$ cat src/rtl/load_store_unit.sv
// load_store_unit: MEM-stage initiator that maps pipeline loads/stores onto a
// word-wide data-memory port; sub-word stores are done as read-modify-write.
module load_store_unit_checker (
  input logic       Clk,
  input logic       Reset,
  input logic       Done,
  input logic       MemRead,
  input logic       MemWrite,
  input logic [1:0] mem_addr_lsb
);
  a_rd_wr_exclusive: assert property (@(posedge Clk) disable iff (Reset) !(MemRead && MemWrite));
  a_done_pulse:      assert property (@(posedge Clk) disable iff (Reset) Done |=> !Done);
  a_word_address:    assert property (@(posedge Clk) disable iff (Reset) mem_addr_lsb == 2'b00);
endmodule

module load_store_unit #(
  parameter int READ_LAT = 1,
  parameter int ADDR_W   = 32
) (
  input  logic              Clk,
  input  logic              Reset,
  input  logic              ReqValid,
  input  logic [2:0]        ReqOp,
  input  logic [ADDR_W-1:0] ReqAddr,
  input  logic [31:0]       ReqWData,
  output logic              Stall,
  output logic              Done,
  output logic [31:0]       LoadData,
  output logic              AddrErr,
  output logic [ADDR_W-1:0] MemAddress,
  output logic [31:0]       MemWriteData,
  output logic              MemWrite,
  output logic              MemRead,
  input  logic [31:0]       MemReadData
);
  localparam logic [2:0] OP_LW  = 3'b000;
  localparam logic [2:0] OP_LH  = 3'b001;
  localparam logic [2:0] OP_LHU = 3'b010;
  localparam logic [2:0] OP_LB  = 3'b011;
  localparam logic [2:0] OP_LBU = 3'b100;
  localparam logic [2:0] OP_SW  = 3'b101;
  localparam logic [2:0] OP_SH  = 3'b110;
  localparam logic [2:0] OP_SB  = 3'b111;

  localparam logic [1:0] RD_LAST = 2'(READ_LAT - 1);

  typedef enum logic [2:0] {
    S_IDLE  = 3'd0,
    S_RD    = 3'd1,
    S_MERGE = 3'd2,
    S_WR    = 3'd3,
    S_DONE  = 3'd4
  } state_t;

  function automatic logic req_aligned(input logic [2:0] op, input logic [1:0] lsb);
    logic ok;
    case (op)
      OP_LW, OP_SW:         ok = (lsb == 2'b00);
      OP_LH, OP_LHU, OP_SH: ok = (lsb[0] == 1'b0);
      default:              ok = 1'b1;
    endcase
    return ok;
  endfunction

  function automatic logic [7:0] pick_byte(input logic [31:0] word, input logic [1:0] lsb);
    logic [7:0] b;
    case (lsb)
      2'd0:    b = word[7:0];
      2'd1:    b = word[15:8];
      2'd2:    b = word[23:16];
      default: b = word[31:24];
    endcase
    return b;
  endfunction

  function automatic logic [15:0] pick_half(input logic [31:0] word, input logic upper);
    logic [15:0] h;
    if (upper) begin
      h = word[31:16];
    end else begin
      h = word[15:0];
    end
    return h;
  endfunction

  function automatic logic [31:0] extend_load(input logic [31:0] word, input logic [2:0] op,
                                              input logic [1:0] lsb);
    logic [31:0] r;
    logic [7:0]  b;
    logic [15:0] h;
    b = pick_byte(word, lsb);
    h = pick_half(word, lsb[1]);
    case (op)
      OP_LB:   r = {{24{b[7]}}, b};
      OP_LBU:  r = {24'h000000, b};
      OP_LH:   r = {{16{h[15]}}, h};
      OP_LHU:  r = {16'h0000, h};
      default: r = word;
    endcase
    return r;
  endfunction

  function automatic logic [31:0] merge_store(input logic [31:0] word, input logic [15:0] wdata,
                                              input logic [2:0] op, input logic [1:0] lsb);
    logic [31:0] r;
    r = word;
    if (op == OP_SB) begin
      case (lsb)
        2'd0:    r[7:0]   = wdata[7:0];
        2'd1:    r[15:8]  = wdata[7:0];
        2'd2:    r[23:16] = wdata[7:0];
        default: r[31:24] = wdata[7:0];
      endcase
    end else if (op == OP_SH) begin
      if (lsb[1]) begin
        r[31:16] = wdata;
      end else begin
        r[15:0] = wdata;
      end
    end else begin
      r = word;
    end
    return r;
  endfunction

  state_t             state_r;
  state_t             state_nxt_s;
  logic [2:0]         op_r;
  logic [1:0]         lsb_r;
  logic [15:0]        wdata_r;
  logic [31:0]        rdata_r;
  logic [1:0]         cnt_r;
  logic               aligned_s;
  logic               accept_s;
  logic               rd_last_s;
  logic               op_is_load_s;

  logic               mem_read_r,   mem_read_nxt_s;
  logic               mem_write_r,  mem_write_nxt_s;
  logic               done_r,       done_nxt_s;
  logic               addr_err_r,   addr_err_nxt_s;
  logic [ADDR_W-1:0]  mem_addr_r,   mem_addr_nxt_s;
  logic [31:0]        mem_wdata_r,  mem_wdata_nxt_s;
  logic [31:0]        load_data_r,  load_data_nxt_s;

  assign aligned_s    = req_aligned(ReqOp, ReqAddr[1:0]);
  assign accept_s     = (state_r == S_IDLE) && ReqValid && aligned_s;
  assign rd_last_s    = (state_r == S_RD) && (cnt_r == RD_LAST);
  assign op_is_load_s = (op_r <= OP_LBU);

  // Stall is forced low while Reset is held so an aborted access never freezes the pipeline.
  assign Stall = !Reset && (((state_r != S_IDLE) && (state_r != S_DONE)) || accept_s);

  assign MemRead      = mem_read_r;
  assign MemWrite     = mem_write_r;
  assign Done         = done_r;
  assign AddrErr      = addr_err_r;
  assign MemAddress   = mem_addr_r;
  assign MemWriteData = mem_wdata_r;
  assign LoadData     = load_data_r;

  // state register
  always_ff @(posedge Clk or posedge Reset) begin
    if (Reset) begin
      state_r <= S_IDLE;
    end else begin
      state_r <= state_nxt_s;
    end
  end

  // next-state decode
  always_comb begin
    state_nxt_s = state_r;
    case (state_r)
      S_IDLE: begin
        if (accept_s) begin
          state_nxt_s = (ReqOp == OP_SW) ? S_WR : S_RD;
        end else begin
          state_nxt_s = S_IDLE;
        end
      end
      S_RD: begin
        if (rd_last_s) begin
          state_nxt_s = op_is_load_s ? S_DONE : S_MERGE;
        end else begin
          state_nxt_s = S_RD;
        end
      end
      S_MERGE: state_nxt_s = S_WR;
      S_WR:    state_nxt_s = S_DONE;
      S_DONE:  state_nxt_s = S_IDLE;
      default: state_nxt_s = S_IDLE;
    endcase
  end

  // next values of the registered outputs, derived from the state being entered
  always_comb begin
    mem_read_nxt_s  = (state_nxt_s == S_RD);
    mem_write_nxt_s = (state_nxt_s == S_WR);
    done_nxt_s      = (state_nxt_s == S_DONE);
    addr_err_nxt_s  = (state_r == S_IDLE) && ReqValid && !aligned_s;
    mem_addr_nxt_s  = mem_addr_r;
    mem_wdata_nxt_s = mem_wdata_r;
    load_data_nxt_s = load_data_r;
    case (state_r)
      S_IDLE: begin
        if (accept_s) begin
          mem_addr_nxt_s = {ReqAddr[ADDR_W-1:2], 2'b00};
          if (ReqOp == OP_SW) begin
            mem_wdata_nxt_s = ReqWData;
          end else begin
            mem_wdata_nxt_s = mem_wdata_r;
          end
        end else begin
          mem_addr_nxt_s = mem_addr_r;
        end
      end
      S_RD: begin
        if (rd_last_s && op_is_load_s) begin
          load_data_nxt_s = extend_load(MemReadData, op_r, lsb_r);
        end else begin
          load_data_nxt_s = load_data_r;
        end
      end
      S_MERGE: mem_wdata_nxt_s = merge_store(rdata_r, wdata_r, op_r, lsb_r);
      default: load_data_nxt_s = load_data_r;
    endcase
  end

  // registered memory-side and pipeline-side outputs
  always_ff @(posedge Clk or posedge Reset) begin
    if (Reset) begin
      mem_read_r  <= 1'b0;
      mem_write_r <= 1'b0;
      done_r      <= 1'b0;
      addr_err_r  <= 1'b0;
      mem_addr_r  <= {ADDR_W{1'b0}};
      mem_wdata_r <= 32'h0000_0000;
      load_data_r <= 32'h0000_0000;
    end else begin
      mem_read_r  <= mem_read_nxt_s;
      mem_write_r <= mem_write_nxt_s;
      done_r      <= done_nxt_s;
      addr_err_r  <= addr_err_nxt_s;
      mem_addr_r  <= mem_addr_nxt_s;
      mem_wdata_r <= mem_wdata_nxt_s;
      load_data_r <= load_data_nxt_s;
    end
  end

  // latched request, captured read word and read-latency counter
  always_ff @(posedge Clk or posedge Reset) begin
    if (Reset) begin
      op_r    <= 3'b000;
      lsb_r   <= 2'b00;
      wdata_r <= 16'h0000;
      rdata_r <= 32'h0000_0000;
      cnt_r   <= 2'b00;
    end else begin
      if (accept_s) begin
        op_r    <= ReqOp;
        lsb_r   <= ReqAddr[1:0];
        wdata_r <= ReqWData[15:0];
      end
      if (rd_last_s) begin
        rdata_r <= MemReadData;
      end
      if (state_r == S_RD) begin
        cnt_r <= cnt_r + 2'd1;
      end else begin
        cnt_r <= 2'b00;
      end
    end
  end

  load_store_unit_checker u_checker (
    .Clk          (Clk),
    .Reset        (Reset),
    .Done         (done_r),
    .MemRead      (mem_read_r),
    .MemWrite     (mem_write_r),
    .mem_addr_lsb (mem_addr_r[1:0])
  );
endmodule

$ cat config.mk
export PLATFORM = asap7
export DESIGN_NAME = load_store_unit
export DESIGN_NICKNAME = d
export VERILOG_FILES = /design/src/rtl/load_store_unit.sv
export SDC_FILE = /design/constraint.sdc
export NUM_CORES = 1
export LEC_CHECK = 0
export BUFFER_PORTS_ARGS = -buffer_cell BUFx2_ASAP7_75t_R
export CORE_MARGIN = 1
export CORE_UTILIZATION = 30
export CORNER = TC
export DETAILED_ROUTE_END_ITERATION = 8
export PLACE_DENSITY_LB_ADDON = 0.1
export SKIP_CTS_REPAIR_TIMING = 1
export SLEW_MARGIN = 20
export SYNTH_ARGS = -nofsm -noshare
export SYNTH_HDL_FRONTEND = slang
export SYNTH_SLANG_ARGS = --single-unit
$ cat constraint.sdc
# times in ps, capacitances in fF
create_clock -name Clk -period 540 [get_ports Clk]
set_input_delay 81 -clock Clk [delete_from_list [all_inputs] [get_ports Clk]]
set_output_delay 81 -clock Clk [all_outputs]
set_load 5 [all_outputs]
---- Yosys cells after proc, flatten, opt, wreduce, memory -nomap -nowiden ----
Index checks and enable logic that the tools add are counted.
operators by class
  reduce and logical (&&, ||, !) cells .... 23
  equal/unequal tests ..................... 21
  magnitude comparators ................... 1
  mux-type cells .......................... 21
  add/sub/neg operators ................... 1
  bitwise gates (word level) .............. 1
operator list
  operator             count
  $mux 32              4
  $pmux 32 s4          1
  $pmux 32 s2          1
  $mux 16              3
  $mux 8               4
  $pmux 8 s3           1
  $eq 3x2->1 const B   6
  $eq 3x3->1 const B   6
  $eq 3x1->1 const B   4
  $pmux 3 s4           1
  $logic_and 1x1->1    7
  $logic_not 2->1      3
  $logic_not 3->1      2
  $mux 2               3
  $mux 3               2
  $reduce_or 3->1      2
  $ne 2x2->1 const B   2
  $reduce_and 2->1     2
  $le 3x3->1 const B   1
  $ne 3x3->1 const B   1
  $reduce_and 3->1     1
  $reduce_bool 3->1    1
  $add 2x1->2 const B  1
  $eq 2x1->1 const B   1
  7 further kinds      8
word-level totals
  flip-flop bits (word level) ............. 156
  output and inout port bits .............. 101

---- Logic depth before layout (Yosys ltp) ----
Gate-level depths: netlist of the first run.
  depth after elaboration ................. 7
  depth in mapped cells ................... 8

---- Worst setup path after synthesis of the first run ----
Ideal clock, no wire load.
  path kind ............................... input to output
  start ................................... in ReqAddr[0]
  end ..................................... out Stall
  cell stages on the path ................. 6
  path slack .............................. 231.2 ps
  arrival ................................. 227.8 ps
  buffers on the path ..................... 1
  path through ............................ OR2x2 -> AO21x1 -> AO31x2 -> BUFx3 -> AND3x1 -> NOR2x1
on the way
  longest elaborated chain between the ends .. 5
  elaborated cells on any way between the ends .. 6
  those cells by class .................... mux (1); bitwise (1); reduce/logical (4)
ends and longest elaborated chain
  what                                          RTL line  text
  start: declaration                            24        input logic [ADDR_W-1:0] ReqAddr,
  $logic_not 2->1 or $not 1->1 (tied branches)  58, 59
  $pmux 1 s2 *                                  57        case (op)
  $logic_and 1x1->1 *                           147       assign accept_s = (state_r == S_IDLE) && ReqValid && aligned_s;
  $logic_or 1x1->1 *                            152       assign Stall = !Reset && (((state_r != S_IDLE) && (state_r != S_DONE)) || accept_s);
  $logic_and 1x1->1 *                           152
  end: declaration                              26        output logic Stall,
Mark *: on every way between the ends. The rest lies on a longest branch, timed or not.

---- Worst setup path after layout of the first run ----
  start ................................... reg state_r[1]
  end ..................................... out Stall
on the way
  longest elaborated chain between the ends .. 5
  elaborated cells on any way between the ends .. 8
  those cells by class .................... eq/ne (1); reduce/logical (7)
ends and longest elaborated chain
  what                            RTL line  text
  start: declaration              126       state_t state_r;
  start signal: assignment        167       state_r <= state_nxt_s;
  $logic_not 3->1                 147
  $logic_and 1x1->1 (2 in a row)  147
  $logic_or 1x1->1 *              152
  $logic_and 1x1->1 *             152
Marked as above.

==> impl_metrics.py, run 1 <==
metrics = {
    "clocking": {
        "cts.sinks": 155,
        "root_buffer": "BUFx4",
        "numCtsBuffers": 17,
        "clock_path_buffers": 2,
        "clkLatencyLatePin_ps": 88,
        "cts_tree": "done",
        "htreeDepth": 4,
        "clkSlewWorstSetupHoldPaths_ps": 17,
    },
    "floorplan": {
        "start_util": 0.3038,
        "ios": 203,
        "die_w_um": 22.43,
        "core_um2": 412.3,
        "die_h_um": 22.43,
        "dieArea_um2": 503.1,
        "rows": 75,
    },
    "place": {
        "pre_cts_slack_ps": 156.4,
        "port_buffers": 200,
        "hpwl_um": 2497,
        "gp_congestion": 0.5408,
    },
    "setup_path": {
        "critPathMaxFanout": 8,
        "arrival_ps": 311,
        "worst_path_max_delay_cell": "DFFASRHQNx1",
        "slowest_delay_ps": 84,
        "cp.required_ps": 459,
        "start_kind": "flop",
        "end_kind": "output port",
        "ff2ff_path_depth": 5,
        "critPathKind": "flop to output port",
        "crit_chain": "AND4x1, INVx1, AO31x2, AND3x1, NOR2x1, BUFx2",
    },
    "sta": {
        "finClkSkew_ps": 5.667,
        "worstMarginPinSlew_ps": 234.8,
        "worst_slack_ps": 148.2,
        "max_freq_ghz": 2.552,
        "finalSetupViolCount": 0,
        "drv_slew": 0,
        "finalSetupTns_ps": 0,
        "final-hold-violation-count": 0,
        "slew_headroom": 0.2662,
        "min_period_over_period": 0.7256,
        "rsz0062_at_grt": "no",
        "min_period_ps": 391.8,
    },
    "route": {
        "viasPerCell": 6.928,
        "drc": 0,
        "m2_length_um": 1478,
        "finalWirelength_um": 3417,
        "antenna_left": 0,
        "m4_length_um": 266,
        "routedWlPerCell_um": 2.494,
        "routed-wl-m3_um": 1476,
        "firstDrtPassIters": 4,
        "via_count": 9492,
        "first_iter_violations": 255,
    },
    "synth": {
        "synth_area_um2": 125.2,
        "synth_warnings": 1,
        "synth-seq-cells": 155,
        "synth_cells": 886,
        "synth.avg_cell_area_um2": 0.1413,
        "yosysSeqAreaShare": 0.4692,
        "yosysUniqueCellTypes": 38,
    },
    "global_routing": {
        "grt_pass1_wl_um": 5095,
        "overflow": 0,
        "grt_max_degree": 105,
        "grt_pass1_vias": 8638,
        "grt_usage": 0.08236,
    },
    "cells_and_area": {
        "diodes": 0,
        "layout-drive-gt1-share": 0.3811,
        "nNetsFinal": 1310,
        "synthToLayoutAreaGrowth_pct": 21.42,
        "final_util": 0.3688,
    },
    "worst_hold_path": {
        "min_delay_path_depth": 2,
        "worstHoldPathType": "input port to flop",
    },
    "run": {
        "drv_cap": 0,
    },
    "run_status": {
        "outcome": "finished clean",
    },
    "power": {
        "power_density_mw_per_mm2": 15210,
        "leakagePower_nw": 100.8,
        "ir_worst_vdd_v": 0.003441,
    },
}
final cells by class:
type                            instances  area (µm²)
Fill cell                            2169       260.2
Sequential cell                       155       58.76
Multi-Input combinational cell        523       54.56
Timing Repair Buffer                  214       15.98
Tie cell                              157       6.867
Inverter                              140       6.167
Clock buffer                           28       5.103
Tap cell                              150       4.374
Clock inverter                          3      0.2479
layer usage:
layer | track usage | up-vias | share of wire
M5 | 0.03589 | 0 | 0.057
M1 | - | 3462 | -
M2 | 0.2065 | 5373 | 0.43
M3 | 0.1403 | 518 | 0.43
M7 | 0 | - | 0
M6 | 0 | 0 | 0
M4 | 0.02704 | 139 | 0.078
synthesized netlist by cell type (all sizes together):
| cell type | number | area share |
|---|---|---|
| AND2 | 21 | 0.015 |
| AND3 | 22 | 0.015 |
| AND4 | 9 | 0.0073 |
| AO21 | 49 | 0.034 |
| AO22 | 1 | 0.0010 |
| AO221 | 25 | 0.029 |
| AO222 | 15 | 0.021 |
| AO31 | 1 | 0.0019 |
| AO32 | 1 | 0.00093 |
| AOI21 | 33 | 0.031 |
| AOI211 | 1 | 0.0014 |
| AOI22 | 16 | 0.019 |
| BUF | 66 | 0.046 |
| DFFASRHQN | 155 | 0.47 |
| INV | 140 | 0.049 |
| MAJ | 1 | 0.0010 |
| NAND2 | 119 | 0.084 |
| NOR2 | 6 | 0.0042 |
| NOR3 | 1 | 0.0013 |
| OA21 | 127 | 0.10 |
| OA211 | 13 | 0.012 |
| OA222 | 9 | 0.013 |
| OAI21 | 8 | 0.0075 |
| OR2 | 27 | 0.019 |
| OR3 | 13 | 0.0091 |
| OR4 | 1 | 0.00081 |
| OR5 | 1 | 0.00093 |
| TIEHI | 1 | 0.00035 |
| TIELO | 1 | 0.00035 |
| XNOR2 | 1 | 0.0013 |
| XOR2 | 2 | 0.0026 |
power breakdown:
part / internal (mW) / switching (mW)
logic: 0.555 / 0.702
clock network: 0.193 / 0.130
registers: 0.598 / 0.136
state kept, by name, summed over array words and instances, names as in the netlist:
| name | count |
|---|---|
| wdata_r | 16 |
| lsb_r | 2 |
| state_r | 2 |
| AddrErr | 1 |
| cnt_r | 2 |
| MemAddress | 30 |
| rdata_r | 32 |
| op_r | 3 |
| MemWriteData | 32 |
| MemRead | 1 |
| LoadData | 32 |
| Done | 1 |
| MemWrite | 1 |
worst max-delay path: cells and delay by family, from the launching register on:
kind / cells / cell delay (ps)
compound gates: 1 / 27
buf+inv: 2 / 39
flops: 1 / 84
simple gates: 3 / 73
per-stage QoR:
step / area, µm² / instances / hold WS, ps / power [mW]
2_1_floorplan: 132.0 / 1041 / 55.22 / 1.793
3_3_place_gp: 146.7 / 1339 / 57.31 / 2.000
3_5_place_dp: 146.7 / 1339 / 56.99 / 2.002
4_1_cts: 152.1 / 1370 / 9.907 / 2.329
5_1_grt: 152.1 / 1370 / 7.264 / 2.406
6_report: 152.1 / 1370 / 15.63 / 2.313
cell usage in the layout (no fill, tap or decap), types with 2 or more instances in the layout:
master         n
TIELOx1        2
AOI21x1       33
OAI21x1        8
BUFx3         12
OR2x2         27
AO21x1        49
NOR2x1         6
INVx3          2
INVx1        139
AND3x1        21
BUFx8          4
BUFx10        21
NAND2x1      118
AO221x1       25
AND2x2        21
BUFx2        203
AOI22x1       16
OA211x2       13
TIEHIx1      155
AO222x2       15
OR3x1         13
AND4x1         9
OA222x2        9
OA21x2       127
DFFASRHQNx1  155
XOR2x2         2
cells by family after synthesis:
kind of cell / share of synthesized area
buf+inv: 0.09442
other cells: 0.0006986
simple gates: 0.1562
compound gates: 0.2745
fa+ha+maj: 0.001048
flops: 0.4692
xor+xnor: 0.003842
final timing paths:
| kind | start | to | slack, ps |
|---|---|---|---|
| worst max register to register | op_r[1]$_DFFE_PP0P_ | MemWriteData[6]$_DFFE_PP0P_ | 152 |
| max in group asynchronous | Reset | wdata_r[3]$_DFFE_PP0P_ | 373 |
| worst min-delay path | ReqAddr[8] | MemAddress[8]$_DFFE_PP0P_ | 16 |
| worst min register to register | LoadData[17]$_DFFE_PP0P_ | LoadData[17]$_DFFE_PP0P_ | 56 |
| min in group asynchronous | Reset | MemAddress[2]$_DFFE_PP0P_ | 23 |
| worst max-delay path | state_r[1]$_DFF_PP0_ | Stall | 148 |
Note: power is estimated with default switching activity, not from simulation.
==> run 2, diff against run 1 <==
Settings changed: ABC_AREA set to 1.
Clock period 540 ps to 360 ps, I/O delays scaled along.
==> run 2 against run 1 <==
- synthesized cell count up 27%
- largest power group unchanged
- flip-flop and latch count unchanged
- final cell count grew 25%
- clock power grew 91%
==> impl_metrics.py, run 2 <==
metrics = {
    "floorplan": {
        "start_util": 0.3036,
        "rows": 81,
        "die_h_um": 24.08,
        "ios": 203,
        "dieArea_um2": 579.9,
        "die_w_um": 24.08,
        "core_um2": 481.8,
    },
    "clocking": {
        "numCtsBuffers": 17,
        "cts_tree": "done",
        "clkSlewWorstSetupHoldPaths_ps": 13,
        "clkLatencyLatePin_ps": 85,
        "clock_path_buffers": 2,
        "root_buffer": "BUFx8",
        "cts.sinks": 155,
        "htreeDepth": 4,
    },
    "synth": {
        "synth_area_um2": 146.3,
        "yosysUniqueCellTypes": 27,
        "synthFlopType": "DFFASRHQNx1",
        "synthArstFlopShare": 1.000,
        "synth-seq-cells": 155,
        "synth_warnings": 1,
        "synth_cells": 1125,
        "yosysSeqAreaShare": 0.4017,
        "synth_most_common_cell": "INVx1",
        "yosys.area.top_type_share": 0.4017,
        "yosys.area.top_type": "DFFASRHQNx1",
        "ys_top_cells_by_count": "165 x INVx1, 155 x DFFASRHQNx1, 141 x OAI21x1",
        "synth.avg_cell_area_um2": 0.1300,
        "synthTopCellsByArea": "DFFASRHQNx1 40%, OAI21x1 11%, AOI21x1 8.0%",
    },
    "route": {
        "finalWirelength_um": 4111,
        "antenna_left": 0,
        "drc": 0,
        "firstDrtPassIters": 4,
        "routedWlPerCell_um": 2.408,
        "viasPerCell": 6.599,
        "first_iter_violations": 179,
        "via_count": 11270,
    },
    "sta": {
        "min_period_ps": 342.2,
        "finalSetupViolCount": 0,
        "slew_headroom": 0.4021,
        "min_period_over_period": 0.9504,
        "worstMarginPinSlew_ps": 191.3,
        "finClkSkew_ps": 9.142,
        "rsz0062_at_grt": "no",
        "drv_slew": 0,
        "finalSetupTns_ps": 0,
        "final-hold-violation-count": 0,
        "max_freq_ghz": 2.923,
    },
    "run_status": {
        "outcome": "finished clean",
    },
    "power": {
        "ir_worst_vdd_v": 0.007983,
        "power_density_mw_per_mm2": 22190,
        "leakagePower_nw": 124.5,
    },
    "cells_and_area": {
        "nNetsFinal": 1636,
        "layout-drive-gt1-share": 0.2686,
        "mostFrequentLayoutCell": "BUFx2",
        "diodes": 0,
        "synthToLayoutAreaGrowth_pct": 25.36,
        "fillCellCount": 2580,
        "seqCellArea_um2": 58.76,
        "multi_input_area_um2": 73.53,
        "final_cell_mix": "279 x BUFx2, 163 x INVx1, 155 x DFFASRHQNx1, 155 x TIEHIx1, 141 x OAI21x1",
        "final_util": 0.3806,
    },
    "worst_hold_path": {
        "worstHoldPathType": "input port to flop",
    },
    "global_routing": {
        "grt_max_degree": 78,
        "grt_pass1_vias": 9987,
        "grt_pass1_wl_um": 6111,
        "grt_usage": 0.08691,
        "overflow": 0,
    },
    "setup_path": {
        "end_kind": "output port",
        "cp.required_ps": 306,
        "critPathMaxFanout": 3,
        "start_kind": "flop",
        "critPathKind": "flop to output port",
        "arrival_ps": 288,
    },
    "place": {
        "port_buffers": 200,
        "gp_congestion": 0.5586,
        "hpwl_um": 3047,
    },
    "run": {
        "drv_cap": 0,
    },
}
==> run 2: cell count changes after synthesis, moves of 13 or more <==
cell     change
OR2x2       -26
OAI21x1    +133
NAND2x1     -19
INVx1       +25
AO222x2     -15
AO221x1     -25
AOI21x1     +67
BUFx2       +21
AO21x1      +82
OA21x2      -87
NAND3x1     +32
OA211x2     -13
NOR2x1     +121
==> run 2: metrics by stage <==
step	hold WS, ps	instance area [µm²]	instances	power (mW)	worst slack, ps
finish	4.603	183.4	1707	4.070	17.84
global route	0.2468	183.4	1707	4.244	1.486
CTS	-13.88	177.4	1627	4.084	-31.09
detailed placement	69.60	170.4	1597	3.457	32.46
global placement	68.69	170.4	1597	3.455	38.79
floorplan	56.39	153.1	1280	3.012	31.47
==> run 2: metal layers <==
metal	up-vias	part of all wire	routed length, µm	global-route usage
M1	4271	-	-	-
M2	6385	0.45	1853	0.2187
M3	476	0.45	1859	0.1544
M4	133	0.065	267	0.03171
M5	0	0.032	131	0.02515
M6	0	0	0	0
M7	-	0	0	0
==> run 2: logic make-up after synthesis <==
family / Yosys count / share of synthesized area
compound gates: 421 / 0.3072
simple gates: 294 / 0.1944
buf+inv: 252 / 0.09509
flops: 155 / 0.4017
other cells: 2 / 0.0005980
xor+xnor: 1 / 0.001096
==> run 2: final timing paths <==
path                                               from                          end  slack (ps)  depth (start not counted)
worst max-delay path                     Done$_DFF_PP0_                        Stall          18                          6
worst min-delay path                    MemReadData[27]     LoadData[27]$_DFFE_PP0P_           5                          3
worst max register to register     lsb_r[1]$_DFFE_PP0P_     LoadData[24]$_DFFE_PP0P_          31                          7
worst min register to register  LoadData[1]$_DFFE_PP0P_      LoadData[1]$_DFFE_PP0P_          70                          2
max in group asynchronous                         Reset  MemWriteData[3]$_DFFE_PP0P_         201                          5
min in group asynchronous                         Reset    MemAddress[6]$_DFFE_PP0P_          19                          4
==> run 2: final cells by class <==
class,count,share of cell area
inverter,171,0.04174
tap,162,0.02576
tie,157,0.03745
multi-input combinational,716,0.4010
clock buffer,26,0.03634
clock inverter,4,0.001829
sequential,155,0.3204
timing repair buffer,316,0.1355
==> run 2: worst max-delay path: stages (launching register included) <==
cell         delay, ps
DFFASRHQNx1         66
INVx2               16
OR3x1               36
AOI21x1             21
BUFx6f              20
OA21x2              20
BUFx2               28
==> run 2: report_power, final <==
group / internal (mW) / leakage, nW / total [mW] / switching [mW]
clock: 0.389 / 10.6 / 0.616 / 0.227
sequential: 0.865 / 26.6 / 1.03 / 0.169
combinational: 0.863 / 87.3 / 2.42 / 1.56
==> run 3, diff against run 2 <==
Settings changed: CTS_BUF_LIST set to BUFx8_ASAP7_75t_R, SETUP_SLACK_MARGIN set to 40.0.
==> run 3 against run 2 <==
- sequential power is essentially flat
- clock power shrank 37%
- worst hold slack gained 1.6 ps
- critical path type unchanged
- largest power group unchanged
- highest routed layer unchanged
- combinational power is essentially flat
==> impl_metrics.py, run 3 (synthesis gave the netlist of run 2 again) <==
metrics = {
    "setup_path": {
        "rrSetupSlack_ps": 54,
        "crit_chain": "INVx2, OR3x1, AOI21x1, OA21x2, BUFx3",
        "slowest_delay_ps": 72,
        "arrival_ps": 261,
        "critPathBufInv": 2,
        "start_kind": "flop",
        "worst_path_max_delay_cell": "DFFASRHQNx1",
        "timing.rr.end": "LoadData[21]$_DFFE_PP0P_",
        "ff2ff_path_depth": 9,
        "reg2reg_from": "op_r[0]$_DFFE_PP0P_",
        "critPathMaxFanout": 4,
        "critPathLaunch": "Done$_DFF_PP0_",
        "cp.required_ps": 306,
        "cp_top_family": "flip-flops",
        "critPathKind": "flop to output port",
        "end_kind": "output port",
    },
    "clocking": {
        "clock_path_buffers": 2,
        "clkLatencyLatePin_ps": 68,
        "numCtsBuffers": 17,
        "clkSlewWorstSetupHoldPaths_ps": 19,
        "htreeDepth": 4,
        "root_buffer": "BUFx8",
        "cts.sinks": 155,
        "cts_tree": "done",
    },
    "sta": {
        "worstMarginPinSlew_ps": 199.5,
        "final-hold-violation-count": 0,
        "finalSetupViolCount": 0,
        "max_freq_ghz": 3.172,
        "holdWs_ps": 6.217,
        "rsz0062_at_grt": "yes",
        "min_period_over_period": 0.8756,
        "finClkSkew_ps": 4.648,
        "slew_headroom": 0.3764,
        "min_period_ps": 315.2,
        "finalSetupTns_ps": 0,
        "drv_slew": 0,
    },
    "cells_and_area": {
        "nNetsFinal": 1589,
        "layout-drive-gt1-share": 0.2455,
        "mostFrequentLayoutCell": "BUFx2",
        "diodes": 0,
        "final_cell_mix": "220 x BUFx2, 164 x INVx1, 155 x DFFASRHQNx1, 155 x TIEHIx1, 141 x OAI21x1",
        "synthToLayoutAreaGrowth_pct": 21.18,
        "final_util": 0.3679,
    },
    "floorplan": {
        "core_um2": 481.8,
        "dieArea_um2": 579.9,
        "start_util": 0.3036,
        "die_w_um": 24.08,
        "die_h_um": 24.08,
        "ios": 203,
        "rows": 81,
    },
    "route": {
        "m4_length_um": 258,
        "finalWirelength_um": 4024,
        "drc": 0,
        "m2_length_um": 1784,
        "viasPerCell": 6.624,
        "first_iter_violations": 243,
        "routedWlPerCell_um": 2.423,
        "via_count": 11000,
        "antenna_left": 0,
        "routed-wl-m3_um": 1800,
        "firstDrtPassIters": 4,
    },
    "power": {
        "power_density_mw_per_mm2": 21690,
        "ir_worst_vdd_v": 0.007194,
        "leakagePower_nw": 116.6,
    },
    "worst_hold_path": {
        "min_delay_path_depth": 2,
        "min_to": "MemAddress[28]$_DFFE_PP0P_",
        "worstHoldPathType": "input port to flop",
        "min_from": "ReqAddr[28]",
    },
    "place": {
        "port_buffers": 200,
        "hpwl_um": 3003,
        "gp_congestion": 0.5633,
    },
    "global_routing": {
        "grt_pass1_wl_um": 6000,
        "overflow": 0,
        "grt_pass1_vias": 9978,
        "grt_usage": 0.08479,
        "grt_max_degree": 81,
    },
    "run": {
        "drv_cap": 0,
    },
    "run_status": {
        "outcome": "finished clean",
    },
}
[run 3: cell count changes in the layout (fill, tap and decap cells not counted), sizes merged]
cell,before,now
BUF,342,288
INV,175,183
[run 3: report_power, final]
part	switching, mW	internal [mW]
clock network	0.199	0.191
registers	0.158	0.863
logic	1.56	0.874
[run 3: per-layer routing]
layer / track usage / share of wire
M7: 0 / 0
M6: 0 / 0
M3: 0.1493 / 0.45
M2: 0.2121 / 0.44
M4: 0.02740 / 0.064
M5: 0.03143 / 0.045
[run 3: worst max-delay path by stage]
stage | end | cells after the start
5_1_grt | Stall | 5
2_1_floorplan | Stall | 7
4_1_cts | Stall | 5
6_report | Stall | 5
3_5_place_dp | LoadData[16]$_DFFE_PP0P_ | 7
3_3_place_gp | LoadData[20]$_DFFE_PP0P_ | 7
[run 3: area by class of cell]
cell class / instances / area [µm²]
Clock buffer: 19 / 3.324
Clock inverter: 12 / 0.9040
Fill cell: 2611 / 304.6
Inverter: 171 / 7.655
Multi-Input combinational cell: 716 / 73.53
Sequential cell: 155 / 58.76
Tap cell: 162 / 4.724
Tie cell: 157 / 6.867
Timing Repair Buffer: 269 / 21.51
[run 3: worst reg2reg max path, delay by kind of cell, from the launching register on]
| kind | cells | stage delay (ps) |
|---|---|---|
| AOI/OAI and AO/OA | 2 | 47 |
| buffers and inverters | 3 | 65 |
| DFF | 1 | 73 |
| and+or+nand+nor | 4 | 102 |
[run 3: per-stage QoR]
stage | cells | cell area [µm²] | worst slack (ps) | total power [mW]
after CTS | 1628 | 174.5 | 17.38 | 3.851
after floorplan | 1280 | 153.1 | 40.62 | 3.012
after global placement | 1597 | 170.3 | 48.41 | 3.444
after global routing | 1661 | 177.3 | 32.08 | 4.019
final | 1661 | 177.3 | 44.79 | 3.845
after detailed placement | 1597 | 170.3 | 44.85 | 3.453
